File: src/rtl/sap_core_if.sv
// Memory port of the accumulator core: address/request out, read data and ready back.
// Latency set by the memory (completes on the edge where mem_ready=1); the core holds each request until then.
interface sap_core_if #(
    parameter int DATA_W = 8,
    parameter int ADDR_W = 4
) ();
    logic [ADDR_W-1:0] mem_addr;
    logic              mem_ren;
    logic              mem_wen;
    logic [DATA_W-1:0] mem_wdata;
    logic [DATA_W-1:0] mem_rdata;
    logic              mem_ready;

    modport master (
        output mem_addr, mem_ren, mem_wen, mem_wdata,
        input  mem_rdata, mem_ready
    );

    modport slave (
        input  mem_addr, mem_ren, mem_wen, mem_wdata,
        output mem_rdata, mem_ready
    );
endinterface

File: src/rtl/sap_core.sv
// Parametrised SAP-style accumulator core: 2 cycles per register op, 3 per memory op (+1 per wait).
// Backpressure: any memory request is held stable until mem_ready; run=0 parks the core at the next fetch.
module sap_core #(
    parameter int DATA_W = 8,
    parameter int ADDR_W = 4
) (
    input  logic              CLK,
    input  logic              nRST,
    input  logic              run,
    sap_core_if.master        mem,
    output logic [DATA_W-1:0] out_data,
    output logic              out_valid,
    output logic              halted,
    output logic [ADDR_W-1:0] pc_dbg,
    output logic [DATA_W-1:0] a_dbg,
    output logic              carry,
    output logic              zero
);
    typedef enum logic [2:0] {S_IDLE, S_FETCH, S_EXEC, S_MEM, S_HALT} state_t;

    localparam logic [3:0] OP_LDA = 4'h1;
    localparam logic [3:0] OP_ADD = 4'h2;
    localparam logic [3:0] OP_SUB = 4'h3;
    localparam logic [3:0] OP_STA = 4'h4;
    localparam logic [3:0] OP_LDI = 4'h5;
    localparam logic [3:0] OP_JMP = 4'h6;
    localparam logic [3:0] OP_JC  = 4'h7;
    localparam logic [3:0] OP_JZ  = 4'h8;
    localparam logic [3:0] OP_OUT = 4'hE;
    localparam logic [3:0] OP_HLT = 4'hF;

    state_t            state_q, state_d;
    logic [ADDR_W-1:0] pc_q, pc_d;
    logic [DATA_W-1:0] ir_q, ir_d;
    logic [DATA_W-1:0] a_q, a_d;
    logic [DATA_W-1:0] out_q, out_d;
    logic              out_vld_q, out_vld_d;
    logic              c_q, c_d;
    logic              z_q, z_d;

    logic [ADDR_W-1:0] addr_c;
    logic              ren_c;
    logic              wen_c;

    logic [3:0]        opcode;
    logic [ADDR_W-1:0] operand;
    state_t            after_instr;
    logic [DATA_W:0]   add_res;
    logic [DATA_W:0]   sub_res;

    assign opcode  = ir_q[DATA_W-1 -: 4];
    assign operand = ir_q[ADDR_W-1:0];
    // run is only looked at when a new fetch would begin
    assign after_instr = run ? S_FETCH : S_IDLE;
    assign add_res = {1'b0, a_q} + {1'b0, mem.mem_rdata};
    assign sub_res = {1'b0, a_q} + {1'b0, ~mem.mem_rdata} + {{DATA_W{1'b0}}, 1'b1};

    always_comb begin
        state_d   = state_q;
        pc_d      = pc_q;
        ir_d      = ir_q;
        a_d       = a_q;
        out_d     = out_q;
        out_vld_d = 1'b0;
        c_d       = c_q;
        z_d       = z_q;
        addr_c    = '0;
        ren_c     = 1'b0;
        wen_c     = 1'b0;
        case (state_q)
            S_IDLE: begin
                if (run) state_d = S_FETCH;
            end
            S_FETCH: begin
                ren_c  = 1'b1;
                addr_c = pc_q;
                if (mem.mem_ready) begin
                    ir_d    = mem.mem_rdata;
                    pc_d    = pc_q + 1'b1;
                    state_d = S_EXEC;
                end
            end
            S_EXEC: begin
                state_d = after_instr;
                case (opcode)
                    OP_LDA, OP_ADD, OP_SUB, OP_STA: state_d = S_MEM;
                    OP_LDI: a_d = {{(DATA_W-ADDR_W){1'b0}}, operand};
                    OP_JMP: pc_d = operand;
                    OP_JC:  if (c_q) pc_d = operand;
                    OP_JZ:  if (z_q) pc_d = operand;
                    OP_OUT: begin
                        out_d     = a_q;
                        out_vld_d = 1'b1;
                    end
                    OP_HLT: state_d = S_HALT;
                    default: ;
                endcase
            end
            S_MEM: begin
                addr_c = operand;
                wen_c  = (opcode == OP_STA);
                ren_c  = (opcode != OP_STA);
                if (mem.mem_ready) begin
                    state_d = after_instr;
                    case (opcode)
                        OP_LDA: a_d = mem.mem_rdata;
                        OP_ADD: begin
                            {c_d, a_d} = add_res;
                            z_d        = (add_res[DATA_W-1:0] == '0);
                        end
                        OP_SUB: begin
                            {c_d, a_d} = sub_res;
                            z_d        = (sub_res[DATA_W-1:0] == '0);
                        end
                        default: ;
                    endcase
                end
            end
            S_HALT: begin
                if (!run) begin
                    state_d = S_IDLE;
                    pc_d    = '0;
                end
            end
            default: state_d = S_IDLE;
        endcase
    end

    always_ff @(posedge CLK or negedge nRST) begin
        if (!nRST) begin
            state_q   <= S_IDLE;
            pc_q      <= '0;
            ir_q      <= '0;
            a_q       <= '0;
            out_q     <= '0;
            out_vld_q <= 1'b0;
            c_q       <= 1'b0;
            z_q       <= 1'b0;
        end else begin
            state_q   <= state_d;
            pc_q      <= pc_d;
            ir_q      <= ir_d;
            a_q       <= a_d;
            out_q     <= out_d;
            out_vld_q <= out_vld_d;
            c_q       <= c_d;
            z_q       <= z_d;
        end
    end

    assign mem.mem_addr  = addr_c;
    assign mem.mem_ren   = ren_c;
    assign mem.mem_wen   = wen_c;
    assign mem.mem_wdata = a_q;
    assign out_data      = out_q;
    assign out_valid     = out_vld_q;
    assign halted        = (state_q == S_HALT);
    assign pc_dbg        = pc_q;
    assign a_dbg         = a_q;
    assign carry         = c_q;
    assign zero          = z_q;
endmodule
File: src/flat_wrapper.sv
// flat-port wrapper written by rule: the top's interface ports become plain ports
module sap_core_flat 
#(
    parameter int DATA_W = 8,
    parameter int ADDR_W = 4
)
  (CLK, nRST, run, out_data, out_valid, halted, pc_dbg, a_dbg, carry, zero, mem_mem_addr, mem_mem_ren, mem_mem_wen, mem_mem_wdata, mem_mem_rdata, mem_mem_ready);
  sap_core_if #(.DATA_W(DATA_W), .ADDR_W(ADDR_W)) mem_i ();
  input  logic CLK;
  input  logic nRST;
  input  logic run;
  output logic [DATA_W-1:0] out_data;
  output logic out_valid;
  output logic halted;
  output logic [ADDR_W-1:0] pc_dbg;
  output logic [DATA_W-1:0] a_dbg;
  output logic carry;
  output logic zero;
  output wire logic [$bits(mem_i.mem_addr)-1:0] mem_mem_addr;
  output wire logic [$bits(mem_i.mem_ren)-1:0] mem_mem_ren;
  output wire logic [$bits(mem_i.mem_wen)-1:0] mem_mem_wen;
  output wire logic [$bits(mem_i.mem_wdata)-1:0] mem_mem_wdata;
  input wire logic [$bits(mem_i.mem_rdata)-1:0] mem_mem_rdata;
  input wire logic [$bits(mem_i.mem_ready)-1:0] mem_mem_ready;
  assign mem_mem_addr = mem_i.mem_addr;
  assign mem_mem_ren = mem_i.mem_ren;
  assign mem_mem_wen = mem_i.mem_wen;
  assign mem_mem_wdata = mem_i.mem_wdata;
  assign mem_i.mem_rdata = mem_mem_rdata;
  assign mem_i.mem_ready = mem_mem_ready;
  sap_core #(.DATA_W(DATA_W), .ADDR_W(ADDR_W)) u_core (.CLK(CLK), .nRST(nRST), .run(run), .mem(mem_i), .out_data(out_data), .out_valid(out_valid), .halted(halted), .pc_dbg(pc_dbg), .a_dbg(a_dbg), .carry(carry), .zero(zero));
endmodule
File: config.mk
export PLATFORM = ihp-sg13g2
export DESIGN_NAME = sap_core_flat
export DESIGN_NICKNAME = d
export VERILOG_FILES = /design/src/rtl/sap_core_if.sv /design/src/rtl/sap_core.sv /design/src/flat_wrapper.sv
export SDC_FILE = /design/constraint.sdc
export NUM_CORES = 1
export LEC_CHECK = 0
export BUFFER_PORTS_ARGS = -buffer_cell sg13g2_buf_2
export CORE_UTILIZATION = 59
export CTS_CLUSTER_SIZE = 4
export DETAILED_ROUTE_END_ITERATION = 10
export PLACE_DENSITY_LB_ADDON = 0.25
export REMOVE_ABC_BUFFERS = 1
export SYNTH_ARGS = -nofsm -noshare
export SYNTH_HDL_FRONTEND = slang
export SYNTH_SLANG_ARGS = --single-unit
File: constraint.sdc
create_clock -name CLK -period 2.11 [get_ports CLK]
set_clock_uncertainty 0.05 [all_clocks]
set_input_delay 0.422 -clock CLK [delete_from_list [all_inputs] [get_ports CLK]]
set_output_delay 0.422 -clock CLK [all_outputs]
set_load 0.02 [all_outputs]
File: ihp-sg13g2_excerpts/config.mk
# From ihp-sg13g2/config.mk (excerpt)
# A value set with ?= is a default, which the design's own settings replace.
export DONT_USE_CELLS += \
sg13g2_lgcp_1 \
sg13g2_sighold \
sg13g2_slgcp_1 \
sg13g2_dfrbp_2
export CORE_MARGIN ?= 17.5
export PLACE_DENSITY ?= 0.65
export MIN_ROUTING_LAYER    ?= Metal2
export MAX_ROUTING_LAYER    ?= Metal5
File: ihp-sg13g2_excerpts/tech.lef
# From ihp-sg13g2/lef/sg13g2_tech.lef (excerpt)
LAYER Metal1
  TYPE ROUTING ;
  DIRECTION HORIZONTAL ;
  PITCH 0.42 ;
  WIDTH 0.16 ;
END Metal1
LAYER Metal2
  TYPE ROUTING ;
  DIRECTION VERTICAL ;
  PITCH 0.48 ;
  WIDTH 0.20 ;
END Metal2
LAYER Metal3
  TYPE ROUTING ;
  DIRECTION HORIZONTAL ;
  PITCH 0.42 ;
  WIDTH 0.20 ;
END Metal3
LAYER Metal4
  TYPE ROUTING ;
  DIRECTION VERTICAL ;
  PITCH 0.48 ;
  WIDTH 0.20 ;
END Metal4
LAYER Metal5
  TYPE ROUTING ;
  DIRECTION HORIZONTAL ;
  PITCH 0.42 ;
  WIDTH 0.20 ;
END Metal5
# From ihp-sg13g2/lef/sg13g2_stdcell.lef (excerpt)
SITE CoreSite
  CLASS CORE ;
  SIZE 0.48 BY 3.78 ;
END CoreSite
File: ihp-sg13g2_excerpts/setRC.tcl
# From ihp-sg13g2/setRC.tcl (excerpt)
# kohm/um and pF/um, for estimates until the routed wires are extracted.
set_layer_rc -layer Metal2 -resistance 2.53519E-03 -capacitance 1.69121E-04
set_layer_rc -layer Metal3 -resistance 1.54329E-03 -capacitance 1.82832E-04
set_layer_rc -layer Metal4 -resistance 6.31424E-04 -capacitance 1.66454E-04
set_layer_rc -layer Metal5 -resistance 6.84051E-04 -capacitance 8.57431E-05
set_wire_rc -signal -resistance 2.07259E-03 -capacitance 1.73072E-04
set_wire_rc -clock -resistance 2.48603E-03 -capacitance 1.44812E-04
File: ihp-sg13g2_excerpts/cells.lib
/* An excerpt, not the whole library; the values are those that the flow read. It holds, for a
   selection of cell families, the type with the most instances after synthesis of run 1. Some cells
   of the worst setup path after layout of run 1 are included. Delay tables are given for some arcs
   of that path, cut to the rows and columns near its slews and loads. Where several tables fit an
   arc's edges, the slowest sets its delay; tables that set no delay on this path are left out.
   Everything else is left out. */
/* ihp-sg13g2/lib/sg13g2_stdcell_typ_1p20V_25C.lib */
library (sg13g2_stdcell_typ_1p20V_25C) {
  delay_model : table_lookup;
  capacitive_load_unit (1,pf);
  leakage_power_unit : "1pW";
  time_unit : "1ns";
  voltage_unit : "1V";
  nom_temperature : 25;
  nom_voltage : 1.2;
  operating_conditions (sg13g2_stdcell_typ_1p20V_25C) {
    process : 1;
    temperature : 25;
    voltage : 1.2;
  }
  lu_table_template (TIMING_DELAY_7x7ds1) {
    variable_1 : input_net_transition;
    variable_2 : total_output_net_capacitance;
  }
  cell (sg13g2_a21o_1) {
    area : 12.7008;
    pin (X) {
      direction : "output";
      function : "((A1*A2)+B1)";
      max_capacitance : 0.3;
      timing () {
        related_pin : "B1";
        timing_sense : positive_unate;
        timing_type : combinational;
        when : "(A1 * !A2)";
        cell_fall (TIMING_DELAY_7x7ds1) {
          index_1 ("0.0966, 0.174");
          index_2 ("0.001, 0.0234, 0.039");
          values ( \
            "0.12255, 0.187535, 0.223801", \
            "0.146158, 0.212662, 0.249121" \
          );
        }
      }
    }
    pin (A1) {
      direction : "input";
      capacitance : 0.00271758;
    }
    pin (A2) {
      direction : "input";
      capacitance : 0.00280734;
    }
    pin (B1) {
      direction : "input";
      capacitance : 0.00263163;
    }
  }
  cell (sg13g2_buf_1) {
    area : 7.2576;
    pin (X) {
      direction : "output";
      function : "A";
      max_capacitance : 0.3;
      timing () {
        related_pin : "A";
        timing_sense : positive_unate;
        timing_type : combinational;
        cell_rise (TIMING_DELAY_7x7ds1) {
          index_1 ("0.0966, 0.174");
          index_2 ("0.0234, 0.039");
          values ( \
            "0.149228, 0.192875", \
            "0.170779, 0.214343" \
          );
        }
      }
    }
    pin (A) {
      direction : "input";
      capacitance : 0.00226339;
    }
  }
  cell (sg13g2_dfrbpq_1) {
    area : 48.9888;
    pin (Q) {
      direction : "output";
      function : "IQ";
      max_capacitance : 0.3;
      timing () {
        related_pin : "CLK";
        timing_sense : non_unate;
        timing_type : rising_edge;
        cell_rise (TIMING_DELAY_7x7ds1) {
          index_1 ("0.0186, 0.0966");
          index_2 ("0.001, 0.0234, 0.039");
          values ( \
            "0.156312, 0.221556, 0.264872", \
            "0.193883, 0.259702, 0.303134" \
          );
        }
      }
    }
    pin (CLK) {
      direction : "input";
      capacitance : 0.00276968;
    }
    pin (D) {
      direction : "input";
      capacitance : 0.00141962;
    }
    pin (RESET_B) {
      direction : "input";
      capacitance : 0.00508666;
    }
    ff (IQ,IQN) {
      clear : "RESET_B'";
      clocked_on : "CLK";
      next_state : "D";
    }
  }
  cell (sg13g2_nand2_1) {
    area : 7.2576;
    cell_leakage_power : 81.2456;
    pin (Y) {
      direction : "output";
      function : "!(A*B)";
      max_capacitance : 0.3;
    }
    pin (A) {
      direction : "input";
      capacitance : 0.00288593;
    }
    pin (B) {
      direction : "input";
      capacitance : 0.00297812;
    }
  }
  cell (sg13g2_nand3_1) {
    area : 9.072;
    pin (Y) {
      direction : "output";
      function : "!(A*B*C)";
      max_capacitance : 0.3;
      timing () {
        related_pin : "C";
        timing_sense : negative_unate;
        timing_type : combinational;
        cell_rise (TIMING_DELAY_7x7ds1) {
          index_1 ("0.0186, 0.0966, 0.174");
          index_2 ("0.001, 0.0234");
          values ( \
            "0.0313866, 0.0958941", \
            "0.0617536, 0.139592", \
            "0.0792797, 0.175198" \
          );
        }
      }
    }
    pin (A) {
      direction : "input";
      capacitance : 0.00287977;
    }
    pin (B) {
      direction : "input";
      capacitance : 0.00300949;
    }
    pin (C) {
      direction : "input";
      capacitance : 0.00297917;
    }
  }
  cell (sg13g2_nor2_1) {
    area : 7.2576;
    cell_leakage_power : 82.9235;
    pin (Y) {
      direction : "output";
      function : "!(A+B)";
      max_capacitance : 0.3;
      timing () {
        related_pin : "B";
        timing_sense : negative_unate;
        timing_type : combinational;
        cell_fall (TIMING_DELAY_7x7ds1) {
          index_1 ("0.0186, 0.0966, 0.174, 0.3294");
          index_2 ("0.001, 0.0234");
          values ( \
            "0.0219387, 0.0737406", \
            "0.0431965, 0.119781", \
            "0.0545436, 0.154157", \
            "0.0688692, 0.205559" \
          );
        }
      }
    }
    pin (A) {
      direction : "input";
      capacitance : 0.00304068;
    }
    pin (B) {
      direction : "input";
      capacitance : 0.00291906;
    }
  }
  cell (sg13g2_o21ai_1) {
    area : 9.072;
    cell_leakage_power : 126.64;
    pin (Y) {
      direction : "output";
      function : "!((A1+A2)*B1)";
      max_capacitance : 0.3;
    }
    pin (A1) {
      direction : "input";
      capacitance : 0.00337155;
    }
    pin (A2) {
      direction : "input";
      capacitance : 0.0033406;
    }
    pin (B1) {
      direction : "input";
      capacitance : 0.00320963;
    }
  }
  cell (sg13g2_xor2_1) {
    area : 14.5152;
    pin (X) {
      direction : "output";
      function : "(A^B)";
      max_capacitance : 0.3;
      timing () {
        related_pin : "A";
        timing_sense : positive_unate;
        timing_type : combinational;
        when : "!B";
        cell_rise (TIMING_DELAY_7x7ds1) {
          index_1 ("0.174, 0.3294, 0.6408");
          index_2 ("0.001, 0.0234, 0.039");
          values ( \
            "0.133612, 0.266107, 0.356604", \
            "0.170334, 0.302101, 0.392365", \
            "0.222817, 0.356297, 0.446345" \
          );
        }
      }
    }
    pin (A) {
      direction : "input";
      capacitance : 0.00574527;
    }
    pin (B) {
      direction : "input";
      capacitance : 0.00513561;
    }
  }
}
* After elaboration in Yosys (flattened, before gate mapping) *
Cells that the tools add are included.

operators by class
  add/subtract/negate cells = 4
  multiply operators = 0
  divide/modulo/power cells = 0
  $lt $le $gt $ge = 0
  equal/unequal tests = 24
  shift operators = 0
  muxes and demuxes = 24
  bitwise operators = 1
  reduce and logical (&&, ||, !) cells = 13

operators with widths
  kind                   count
  $pmux W4 S3            2
  $pmux W8 S3            1
  $add A8 B8 Y9          2
  $eq A4 B3 Y1 const B   4
  $logic_not A8 Y1       2
  $mux W4                4
  $mux W8                2
  $pmux W8 S2            1
  $pmux W3 S5            1
  $eq A4 B4 Y1 const B   3
  $mux W3                4
  $ne A2 B2 Y1 const B   5
  $add A9 B1 Y9 const B  1
  $eq A4 B2 Y1 const B   2
  $ne A4 B3 Y1 const B   2
  $not A8 Y8             1
  $pmux W4 S2            1
  $reduce_and A4 Y1      2
  $eq A3 B2 Y1 const B   2
  $ne A3 B2 Y1 const B   2
  $pmux W1 S2            3
  $pmux W3 S2            1
  $reduce_and A6 Y1      1
  $add A4 B1 Y4 const B  1
  11 further kinds       16

storage, ports and cells
  register bits = 34
  latch bits = 0
  RAM bits = 0
  bits in read-only memories = 0
  input bits = 12
  output and inout bits = 38
  word-level logic and storage cells = 74
  memories kept = 0

* Depth between registers and ports, before layout *
Gate-level depths: netlist of run 1.

  depth after elaboration = 6
  mapped depth = 11
  mapped depth without buffers = 8

* Worst setup path after synthesis of run 1 *
OpenSTA, ideal clock, no wires.

  kind = input to register
  start = input port mem_mem_rdata[0]
  end = register u_core.z_q, in the netlist u_core.zero
  setup time = 0.120 ns
  arrival time = 1.517 ns
  data required time = 1.940 ns
  path slack = 0.422 ns
  stages = 9
  path buffers = 1
  path through = a21o_1 a221oi_1 o21ai_1 a221oi_1 or3_1 buf_8 mux2_1 a21o_1 nand3_1

between the ends
  cells in the longest elaborated chain, start to end = 5
  elaborated cells on any way between the ends = 7
  those cells by class = add/sub: 3; mux: 1; bitwise: 1; reduce/logical: 2

ends and longest elaborated chain
  element                 line                RTL
  start: declaration      flat_wrapper.sv:23  input wire logic [$bits(mem_i.mem_rdata)-1:0] mem_mem_rdata;
  $not A8 Y8              sap_core.sv:56      assign sub_res = {1'b0, a_q} + {1'b0, ~mem.mem_rdata} + {{DATA_W{1'b0}}, 1'b1};
  $add A8 B8 Y9           sap_core.sv:56
  $add A9 B1 Y9           sap_core.sv:56
  $logic_not A8 Y1        sap_core.sv:113     z_d = (sub_res[DATA_W-1:0] == '0);
  $pmux W1 S2 (*)         sap_core.sv:105     case (opcode)
  end signal: assignment  sap_core.sv:147     z_q <= z_d;
  end: declaration        sap_core.sv:39      logic z_q, z_d;

Mark *: on every way between the ends. The rest lies on a longest branch, timed or not.
A chain may end at the register's enable or synchronous reset.

* Worst setup path in the final report of run 1 *
  start = register u_core.a_q[2], in the netlist u_core.a_dbg[2]
  end = register u_core.z_q, in the netlist u_core.zero

between the ends
  cells in the longest elaborated chain, start to end = 4
  elaborated cells on any way between the ends = 6
  those cells by class = add/sub: 3; mux: 1; reduce/logical: 2

ends and longest elaborated chain
  element                   line             RTL
  start: declaration        sap_core.sv:35   logic [DATA_W-1:0] a_q, a_d;
  start signal: assignment  sap_core.sv:134  a_q <= '0;
  start signal: assignment  sap_core.sv:143  a_q <= a_d;
  $add A8 B8 Y9             sap_core.sv:56
  $add A9 B1 Y9             sap_core.sv:56
  $logic_not A8 Y1          sap_core.sv:113
  $pmux W1 S2 (*)           sap_core.sv:105

Marked as above.

* Cells and area after synthesis of run 1, for the excerpt's cell types *
cells by type
  library cell      count  area (µm²)
  o21ai_1           41     372.0
  nand2_1           40     290.3
  nor2_1            35     254.0
  dfrbpq_1          34     1665.6
  buf_1             21     152.4
  nand3_1           16     145.2
  a21o_1            9      114.3
  xor2_1            7      101.6
  other types (25)  207    2305.8
  total             410    5401.2

* Cell delays on the worst setup path of the routed design of run 1 *
With extracted wires. A load is pins plus wire; the timer also models wire resistance, so a delay can differ from the table's value at that load.

start of the path
  kind = register to register
  clock arrival at the launching flip-flop = 0.2170 ns

arcs
  library cell  pins      transitions   wire delay to the input (ns)  input transition (ns)  load capacitance (pF)  cell delay (ns)  output arrival (ns)
  dfrbpq_1      CLK to Q  rise to rise  0.0000                        0.0382                 0.0338                 0.2596           0.4766
  buf_1         A to X    rise to rise  0.0010                        0.1427                 0.0316                 0.1848           0.6624
  nor2_1        B to Y    rise to fall  0.0001                        0.1348                 0.0193                 0.1206           0.7830
  nor2_1        B to Y    fall to rise  0.0001                        0.0930                 0.0037                 0.0749           0.8580
  a22oi_1       B1 to Y   rise to fall  0.0000                        0.0620                 0.0047                 0.0699           0.9279
  a221oi_1      B2 to Y   fall to rise  0.0000                        0.0578                 0.0270                 0.3541           1.2821
  xor2_1        A to X    rise to rise  0.0005                        0.3892                 0.0065                 0.2127           1.4952
  nand4_1       B to Y    rise to fall  0.0001                        0.1150                 0.0080                 0.1596           1.6549
  a21o_1        B1 to X   fall to fall  0.0001                        0.1513                 0.0040                 0.1480           1.8031
  nand3_1       C to Y    fall to rise  0.0000                        0.0324                 0.0027                 0.0418           1.8449

end of the path
  arrival time = 1.8450 ns
  data required time = 2.1655 ns
  path slack = 0.3205 ns

==> run metrics, run 1 <==
outcome finished, final reports clean; drt pass-1 iters 4; max-fanout violation count 0; fillcell total 470; CTS clk-pin slew, worst paths around 40 ps; final worst path period need 1790 ps; vias post-DR just under 3000; Primary FF master, synth dfrbpq_1; die area 17100 µm²; # DRC 0; Max FO, Critical Path 7; dominant cells by area after synthesis dfrbpq_1 31%, o21ai_1 6.9%, mux2_1 6.4%; hold_buf cts 0; Clk Latency, worst-skew pair about 220 ps; WHS 268 ps; final setup vio count 0; drt first-iter violations roughly 260; WL/cell between 20 and 25 µm; Clock Sinks 34; share of layout cells above drive strength 1 between 10% and 20%; HPWL after DPL between 8000 and 9000 µm; CTS tree done; core area 8620 µm²; post_cts resized 0; initial antenna violation count 0; placed insts about 450; Setup CP Type flip-flop to flip-flop; chip height ~130 µm; ANT nets after route 0; final instance area ~5800 µm²; tap cells 0; H-tree depth 3; Final Non-Filler Cells roughly 460; CP required approximately 2200 ps; Worst VDD drop around 13 mV; Tightest Pin Transition between 400 and 500 ps; Worst Path Arrival 1840 ps; Die Wd ~130 µm; Num CTS Buffers 9; Slew HR between 80% and 90%; Min-Delay Path Class flip-flop to flip-flop; fmax 559 MHz; Unique masters post-synth 33; Ports 50; Layout area overhead 6.82%; largest net degree at the start of global routing 9; post-synth top area share 30.8%; postcts setup bufs 0; Seq/Total Area, Yosys about 31%; fin util between 60% and 70%; syn avg cell area ~13 µm²; area leader, netlist dfrbpq_1; Initial Util between 60% and 70%; Final Cycle Share 84.8%; Critical Path End Type flip-flop; placed cell area about 5600 µm²; Register-to-Register Setup Slack ~320 ps; P per Cell Area 595 nW/µm²; TNS Setup 0 ps; Critical Path Start Type flip-flop; FP Rows 24; vias per cell about 6.4; Leak ~200 nW; commonest cells after routing, fill and taps aside 51 x buf_2, 41 x o21ai_1, 40 x nand2_1; root buffer cell buf_4; nets 471; CTS Buffer Depth 2; Cell Area, Synth around 5400 µm²; ant diodes 0; grt ovf 0; Seq cells post-synth 34; GRT Total Usage between 8 and 9%; global-route wire length before repair between 15000 and 20000 µm; RSZ-0062 raised after global routing false; final-report hold violation count 0; commonest non-fill, non-tap cell in the layout buf_2; routability cong. a little under 0.5; Slew Viols, Final 0; DRT Wirelength between 10000 and 15000 µm; vias in the first global route 2785; Mapped Cells just over 400; Buffers on Ports roughly 50; max cap viols 0; yosys warns 1
[critical path: stages (launching register included)]
cell and delay (ps):
dfrbpq_1 260, buf_1 180, nor2_1 120, nor2_1 70, a22oi_1 70, a221oi_1 350, xor2_1 210, nand4_1 160
a21o_1 150, nand3_1 40
[path summary, 6_finish.rpt]
check                                        start  cells after the start                  to
worst min-delay path            u_core.out_data[7]                      1  u_core.out_data[7]
max in group asynchronous                     nRST                      2     u_core.a_dbg[2]
min in group asynchronous                     nRST                      1      u_core.ir_q[4]
worst max register to register     u_core.a_dbg[2]                      9         u_core.zero
worst min register to register  u_core.out_data[7]                      1  u_core.out_data[7]
worst max-delay path               u_core.a_dbg[2]                      9         u_core.zero
[registers in the layout, indices dropped and copies added, names as in the netlist]
name / cells
u_core.a_dbg: 8
u_core.carry: 1
u_core.ir_q: 8
u_core.out_data: 8
u_core.out_valid: 1
u_core.pc_dbg: 4
u_core.state_q: 3
u_core.zero: 1
[cells by family (layout without fill, tap and decap cells)]
| kind of cell | count (synthesis) | after routing | synth area share, % |
|---|---|---|---|
| buffers and inverters | 68 | 121 | 11.4 |
| AOI/OAI and AO/OA | 98 | 98 | 18.7 |
| xor gates and xnor gates | 16 | 16 | 4.30 |
| DFF | 34 | 34 | 30.8 |
| and+or+nand+nor | 174 | 174 | 28.0 |
| muxes | 20 | 20 | 6.75 |
[area by class of cell]
class	count	area, µm²	area share, %
Inverter	22	120	2.08
Clock buffer	9	131	2.26
Clock inverter	6	32.7	0.566
Multi-Input combinational cell	308	3120	54.1
Timing Repair Buffer	84	702	12.2
Sequential cell	34	1670	28.9
[where the power goes]
group,switching [mW],internal (mW)
sequential,0.192,1.22
combinational,1.00,0.692
clock,0.160,0.165
[metrics by stage]
step                      setup slack [ps]  power (mW)
after floorplan                        378        2.52
after global placement                 233        3.06
after detailed placement               177        3.10
after CTS                              346        3.43
after global routing                   183        3.66
final                                  321        3.43
[synthesized netlist by cell type (11+ instances only)]
cell and number:
nor2b_1 13, nor2_1 35, nand3_1 16, o21ai_1 41, a21oi_1 27, nor3_1 21
dfrbpq_1 34, nand2b_1 14, buf_4 11, nand2_1 40, a221oi_1 12, inv_1 22
buf_1 21, mux2_1 19
[metal layers]
layer	part of all wire [%]	up-vias	wire, µm	global-route usage, %
Metal2	53	1339	5740	22.9
Metal4	3.5	3	372	0.218
Metal5	0.093	-	10	0
Metal3	43	94	4630	12.4
Metal1	-	1528	-	-
Note: power is estimated with default switching activity, not from simulation.
==> run 2, diff against run 1 <==
ABC_AREA = 1   (was default)
CORE_UTILIZATION = 51   (was 59)
clock period = 1.55 ns   (was 2.11 ns; I/O delays follow)
==> run metrics, run 2 <==
WHS Path Cells 2 (was 1); WL/cell 21.3 µm (was 23.2 µm); # DRC 0 (unchanged); Setup CP Type flip-flop to flip-flop (unchanged); area leader, netlist dfrbpq_1 (unchanged); vias in the first global route 2332 (was 2785); Clk network pwr share 10.6% (was 9.5%); fmax 697 MHz (was 559 MHz); routability cong. 0.511 (was 0.495); Final Cycle Share 92.6% (was 84.8%); FP Rows 23 (was 24); final worst path period need 1440 ps (was 1790 ps); drt pass-1 iters 4 (unchanged); yosys warns 1 (unchanged); nets 420 (was 471); CP required 1610 ps (was 2170 ps); largest net degree at the start of global routing 9 (unchanged); chip height 126 µm (was 131 µm); max cap viols 0 (unchanged); area of the multi-input gates 2200 µm² (was 3120 µm²); Buffers on Ports 49 (unchanged); multiplexer share of the synthesized area 1.73% (was 6.75%); post-synth top area share 39.6% (was 30.8%); WHS 244 ps (was 268 ps); Mapped Cells 327 (was 410); Seq cells post-synth 34 (unchanged); outcome finished, final reports clean (unchanged); core area 7850 µm² (was 8620 µm²); Slew Viols, Final 0 (unchanged); initial antenna violation count 0 (unchanged); CTS clk-pin slew, worst paths 40 ps (about the same); die area 15800 µm² (was 17100 µm²); sw frac 38.4% (was 39.5%); complex-gate fraction of the synthesized area 13.3% (was 18.7%); Hold Startpoint u_core.out_data[2] (was u_core.out_data[7]); syn avg cell area 12.9 µm² (was 13.2 µm²); sequential share of power 44.0% (was 41.1%); share of layout cells above drive strength 1 26.0% (was 14.3%); HPWL after DPL 6970 µm (was 8480 µm); Die Wd 126 µm (was 131 µm); Leak 201 nW (about the same); tap cells 0 (unchanged); simple-gate area share of the yosys netlist 31.8% (was 28.0%); vias per cell 5.65 (was 6.40); Clk Latency, worst-skew pair 230 ps (was 220 ps); Tightest Pin Transition 259 ps (was 414 ps); vias post-DR 2328 (was 2964); Unique masters post-synth 26 (was 33); commonest non-fill, non-tap cell in the layout nand2_1 (was buf_2); drt first-iter violations 139 (was 262); Cell Area, Synth 4200 µm² (was 5400 µm²); root buffer cell buf_4 (unchanged); internal power 2.61 mW (was 2.08 mW); final setup vio count 0 (unchanged); Min-Delay Path Class flip-flop to flip-flop (unchanged); Worst Path Arrival 1500 ps (was 1840 ps); Ports 50 (unchanged); CTS tree done (unchanged); most common cell in the synthesized netlist nand2_1 (was o21ai_1); global-route wire length before repair 14000 µm (was 17200 µm); switching power 1.63 mW (was 1.36 mW); ant diodes 0 (unchanged); CTS Buffer Depth 2 (unchanged); FF-to-FF path depth 16 (was 9); final-report hold violation count 0 (unchanged); Worst VDD drop 8.36 mV (was 12.9 mV); Final Non-Filler Cells 412 (was 463); Design Power 4.25 mW (was 3.43 mW); dominant cells by area after synthesis dfrbpq_1 40%, nand2_1 11%, o21ai_1 7.8% (was dfrbpq_1 31%, o21ai_1 6.9%, mux2_1 6.4%); Critical Path End Type flip-flop (unchanged); H-tree depth 3 (unchanged); Seq. cell area 1670 µm² (about the same); largest family of logic cells by synthesized area simple AND/OR/NAND/NOR gates (unchanged); Num CTS Buffers 9 (unchanged); fillcell total 447 (was 470); Critical Path Start Type flip-flop (unchanged); xor and xnor area share after synthesis 5.18% (was 4.30%); Gate power share 45.4% (was 49.4%); hold_buf cts 0 (unchanged); worst r2r src u_core.a_dbg[0] (was u_core.a_dbg[2]); WHS Endpoint u_core.out_data[2] (was u_core.out_data[7]); GRT Total Usage 7.98% (was 8.56%); max-fanout violation count 0 (unchanged); Initial Util 53.6% (was 62.6%); Clock Sinks 34 (unchanged); reg2reg end u_core.carry (was u_core.zero); placed insts 390 (was 448); Register-to-Register Setup Slack 110 ps (was 320 ps); ANT nets after route 0 (unchanged); Post-synth top cells 66 x nand2_1, 44 x inv_1, 36 x o21ai_1, 34 x dfrbpq_1, 28 x nand2_2 (was 41 x o21ai_1, 40 x nand2_1, 35 x nor2_1, 34 x dfrbpq_1, 27 x a21oi_1); Seq/Total Area, Yosys 39.6% (was 30.8%); P per Cell Area 849 nW/µm² (was 595 nW/µm²); Slew HR 89.7% (was 83.5%); Max FO, Critical Path 4 (was 7); Layout area overhead 19.0% (was 6.82%); Primary FF master, synth dfrbpq_1 (unchanged); DRT Wirelength 8790 µm (was 10700 µm); grt ovf 0 (unchanged); commonest cells after routing, fill and taps aside 63 x nand2_1, 50 x buf_2, 47 x inv_1 (was 51 x buf_2, 41 x o21ai_1, 40 x nand2_1)
run 2: area by class of cell:
cell class	count	area share, %
Multi-Input combinational cell	234	44.1
Inverter	48	5.55
Timing Repair Buffer	81	13.7
Sequential cell	34	33.4
Clock inverter	6	0.653
Clock buffer	9	2.61
run 2: metrics by stage:
step / setup TNS [ps] / worst slack, ps / instance area (µm²) / util (%)
after floorplan: 0 / 97.1 / 4120 / -
after global placement: 0 / 5.39 / 4760 / 60.6
after detailed placement: -76.7 / -34.0 / 4760 / 60.6
after CTS: 0 / 10.7 / 4910 / 62.6
after global routing: -15.9 / -10.8 / 5000 / 63.8
final: 0 / 115 / 5000 / 63.8
run 2: power groups by stage:
stage	logic, mW	registers (mW)	clock network (mW)
final	1.93	1.87	0.451
after global routing	2.14	1.90	0.510
after CTS	1.87	1.86	0.469
after detailed placement	1.86	1.88	0
after global placement	1.82	1.87	0
after floorplan	1.11	1.99	0
run 2: worst max-delay path by stage:
stage                 startpoint              end  slack (ps)  cells after the start
3_5_place_dp    mem_mem_rdata[1]      u_core.zero         -30                     18
3_3_place_gp    mem_mem_rdata[0]  u_core.a_dbg[7]           5                     18
4_1_cts        u_core.state_q[1]  mem_mem_addr[2]          10                      7
5_1_grt          u_core.a_dbg[0]  u_core.a_dbg[7]         -10                     17
2_1_floorplan    u_core.a_dbg[1]      u_core.zero         100                     20
6_report         u_core.a_dbg[0]     u_core.carry         110                     16
run 2: critical path, cell delays in order, from the launching register on:
cell	delay [ps]
dfrbpq_2	220
nand2_2	70
inv_1	50
a21oi_2	70
nand2_1	50
nand3_1	120
nand2_2	70
nand2_2	50
nand2_2	40
nand2_2	50
nand3_1	60
nand2_1	70
buf_1	70
buf_1	60
o21ai_1	80
nand3_1	90
nand2_1	50
run 2: metal layers:
metal / part of all wire [%] / global-route usage (%) / wire, µm
Metal4: 2.7 / 0 / 235
Metal5: 0.16 / 0 / 14
Metal3: 45 / 12.7 / 3930
Metal2: 52 / 20.2 / 4610
run 2: cell families (layout without fill, tap and decap cells):
family | count (synthesis) | after routing
buffers and inverters | 59 | 144
multiplexers | 4 | 4
AO/OA/AOI/OAI | 58 | 58
flip-flops | 34 | 34
AND/OR/NAND/NOR | 157 | 157
XOR/XNOR | 15 | 15
run 2: timing repair:
action | 4_1_cts | 5_1_grt
pin swaps | 0 | 3
setup endpoints to repair | 3 | 10
cloned | 0 | 0
setup buffers | 0 | 8
resized for setup | 0 | 12
==> run 3, diff against run 2 <==
CORE_UTILIZATION = 56   (was 51)
clock period = 1.5 ns   (was 1.55 ns; I/O delays follow)
==> run metrics, run 3 (synthesis gave the netlist of run 2 again) <==
fmax 718 MHz (was 697 MHz); Design Power 4.44 mW (was 4.25 mW); outcome finished, final reports clean (unchanged); Num CTS Buffers 9 (unchanged); CP required 1560 ps (was 1610 ps); Clock Sinks 34 (unchanged); Critical Path Start Type flip-flop (unchanged); CP delay by family, top simple AND/OR/NAND/NOR gates (unchanged); sequential share of power 43.6% (was 44.0%); FP Rows 22 (was 23); TNS Setup 0 ps (unchanged); largest net degree at the start of global routing 9 (unchanged); initial antenna violation count 0 (unchanged); GRT Total Usage 8.43% (was 7.98%); Initial Util 58.8% (was 53.6%); commonest cells after routing, fill and taps aside 61 x nand2_1, 51 x buf_2, 46 x inv_1 (was 63 x nand2_1, 50 x buf_2, 47 x inv_1); drt first-iter violations 192 (was 139); Min-Delay Path Class flip-flop to flip-flop (unchanged); sw frac 38.4% (about the same); final setup vio count 0 (unchanged); final worst path period need 1390 ps (was 1440 ps); max incr delay on CP 230 ps (was 220 ps); Buffers on Ports 49 (unchanged); Tightest Pin Transition 237 ps (was 259 ps); global-route wire length before repair 13900 µm (was 14000 µm); hold_buf cts 0 (unchanged); # DRC 0 (unchanged); commonest non-fill, non-tap cell in the layout nand2_1 (unchanged); internal power 2.74 mW (was 2.61 mW); CP cell instances inv_4 > nand2_2 > nand2_2 > nand2_2 > nand2_2 > nand2_2 > nand2_2 > nand2_2 > nand2_2 > nand2_2 > nand2_2 > xnor2_1 > nand2b_1 > nor2_2 > nand2_2 > nand2_2 > nand2_2 > nand2_2 (was nand2_2 > inv_1 > a21oi_2 > nand2_1 > nand3_1 > nand2_2 > nand2_2 > nand2_2 > nand2_2 > nand3_1 > nand2_1 > buf_1 > buf_1 > o21ai_1 > nand3_1 > nand2_1); ANT nets after route 0 (unchanged); switching power 1.71 mW (was 1.63 mW); ant diodes 0 (unchanged); vias post-DR 2418 (was 2328); Die Wd 122 µm (was 126 µm); slowest CP cell dfrbpq_2 (unchanged); Setup CP Type flip-flop to flip-flop (unchanged); root buffer cell buf_4 (unchanged); WHS 244 ps (about the same); Layout area overhead 21.3% (was 19.0%); core area 7150 µm² (was 7850 µm²); Gate power share 46.0% (was 45.4%); Ports 50 (unchanged); crit path buf inv count 1 (was 3); routability cong. 0.481 (was 0.511); Slew HR 90.6% (was 89.7%); Max FO, Critical Path 4 (unchanged); P per Cell Area 872 nW/µm² (was 849 nW/µm²); Leak 150 nW (was 201 nW); Register-to-Register Setup Slack 110 ps (about the same); final-report hold violation count 0 (unchanged); placed cell area 4820 µm² (was 4760 µm²); Clk network pwr share 10.4% (was 10.6%); worst r2r src u_core.a_dbg[1] (was u_core.a_dbg[0]); WL/cell 20.7 µm (was 21.3 µm); vias in the first global route 2387 (was 2332); vias per cell 5.70 (was 5.65); Final Cycle Share 92.8% (was 92.6%); die area 14800 µm² (was 15800 µm²); HPWL after DPL 6840 µm (was 6970 µm); most frequent cell on the critical path nand2_2 (unchanged); share of layout cells above drive strength 1 26.4% (was 26.0%); Critical Path End Type flip-flop (unchanged); CP startpoint u_core.a_dbg[1] (was u_core.a_dbg[0]); H-tree depth 3 (unchanged); pre-CTS setup slack -40.1 ps (was -34.0 ps); Worst VDD drop 7.33 mV (was 8.36 mV); max-fanout violation count 0 (unchanged); post-route setup slack 107 ps (was 115 ps); tap cells 0 (unchanged); Slew Viols, Final 0 (unchanged); CTS clk-pin slew, worst paths 40 ps (about the same); chip height 122 µm (was 126 µm); Hold Startpoint u_core.out_data[0] (was u_core.out_data[2]); CTS Buffer Depth 2 (unchanged); grt ovf 0 (unchanged); Worst Path Arrival 1450 ps (was 1500 ps); DRT Wirelength 8760 µm (was 8790 µm); drt pass-1 iters 7 (was 4); final instance area 5100 µm² (was 5000 µm²); Clk Latency, worst-skew pair 230 ps (about the same); max cap viols 0 (unchanged); nets 432 (was 420); CTS tree done (unchanged)
## run 3: cell count changes in the layout (fill, tap and decap cells not counted), sizes merged
cell | previous run | this run
buf | 90 | 102
## run 3: metrics by stage
| step | util (%) | instances |
|---|---|---|
| 2_1_floorplan | - | 316 |
| 3_3_place_gp | 67.5 | 400 |
| 3_5_place_dp | 67.5 | 400 |
| 4_1_cts | 69.7 | 414 |
| 5_1_grt | 71.4 | 424 |
| 6_report | 71.4 | 424 |
## run 3: power groups by stage
| stage | registers [mW] | clock network (mW) | logic (mW) |
|---|---|---|---|
| after floorplan | 2.06 | 0 | 1.15 |
| after global placement | 1.93 | 0 | 1.90 |
| after detailed placement | 1.95 | 0 | 1.94 |
| after CTS | 1.93 | 0.473 | 1.95 |
| after global routing | 1.98 | 0.512 | 2.25 |
| final | 1.94 | 0.463 | 2.04 |
## run 3: final cells by class
type,count,area (µm²)
clock buffer,9,131
clock inverter,6,32.7
fill,390,2050
inverter,48,279
multi-input combinational,234,2220
sequential,34,1670
timing repair buffer,93,767
## run 3: routing by layer
layer	GRT usage, %	wire length [µm]	vias to the layer above
Metal5	0	0	-
Metal3	13.2	3890	76
Metal4	0.0322	407	0
Metal1	-	-	1266
Metal2	21.5	4470	1076
## run 3: final timing paths
| path | end | cells past startpoint |
|---|---|---|
| worst max register to register | u_core.zero | 18 |
| worst max-delay path | u_core.zero | 18 |
| worst min-delay path | u_core.out_data[0] | 2 |
| max in group asynchronous | u_core.state_q[2] | 2 |
| min in group asynchronous | u_core.a_dbg[5] | 1 |
| worst min register to register | u_core.out_data[0] | 2 |
## run 3: what timing repair did
action                                  in CTS  in global routing
setup buffers                                0                 10
resized for setup                            0                 17
endpoints found under the setup margin       3                 14
pin swaps                                    0                  6
## run 3: worst register-to-register path, stage by stage, from the launching register on
cell	delay, ps
dfrbpq_2	230
inv_4	40
nand2_2	40
nand2_2	60
nand2_2	40
nand2_2	60
nand2_2	40
nand2_2	50
nand2_2	40
nand2_2	60
nand2_2	40
nand2_2	70
xnor2_1	120
nand2b_1	110
nor2_2	70
nand2_2	60
nand2_2	30
nand2_2	40
nand2_2	30
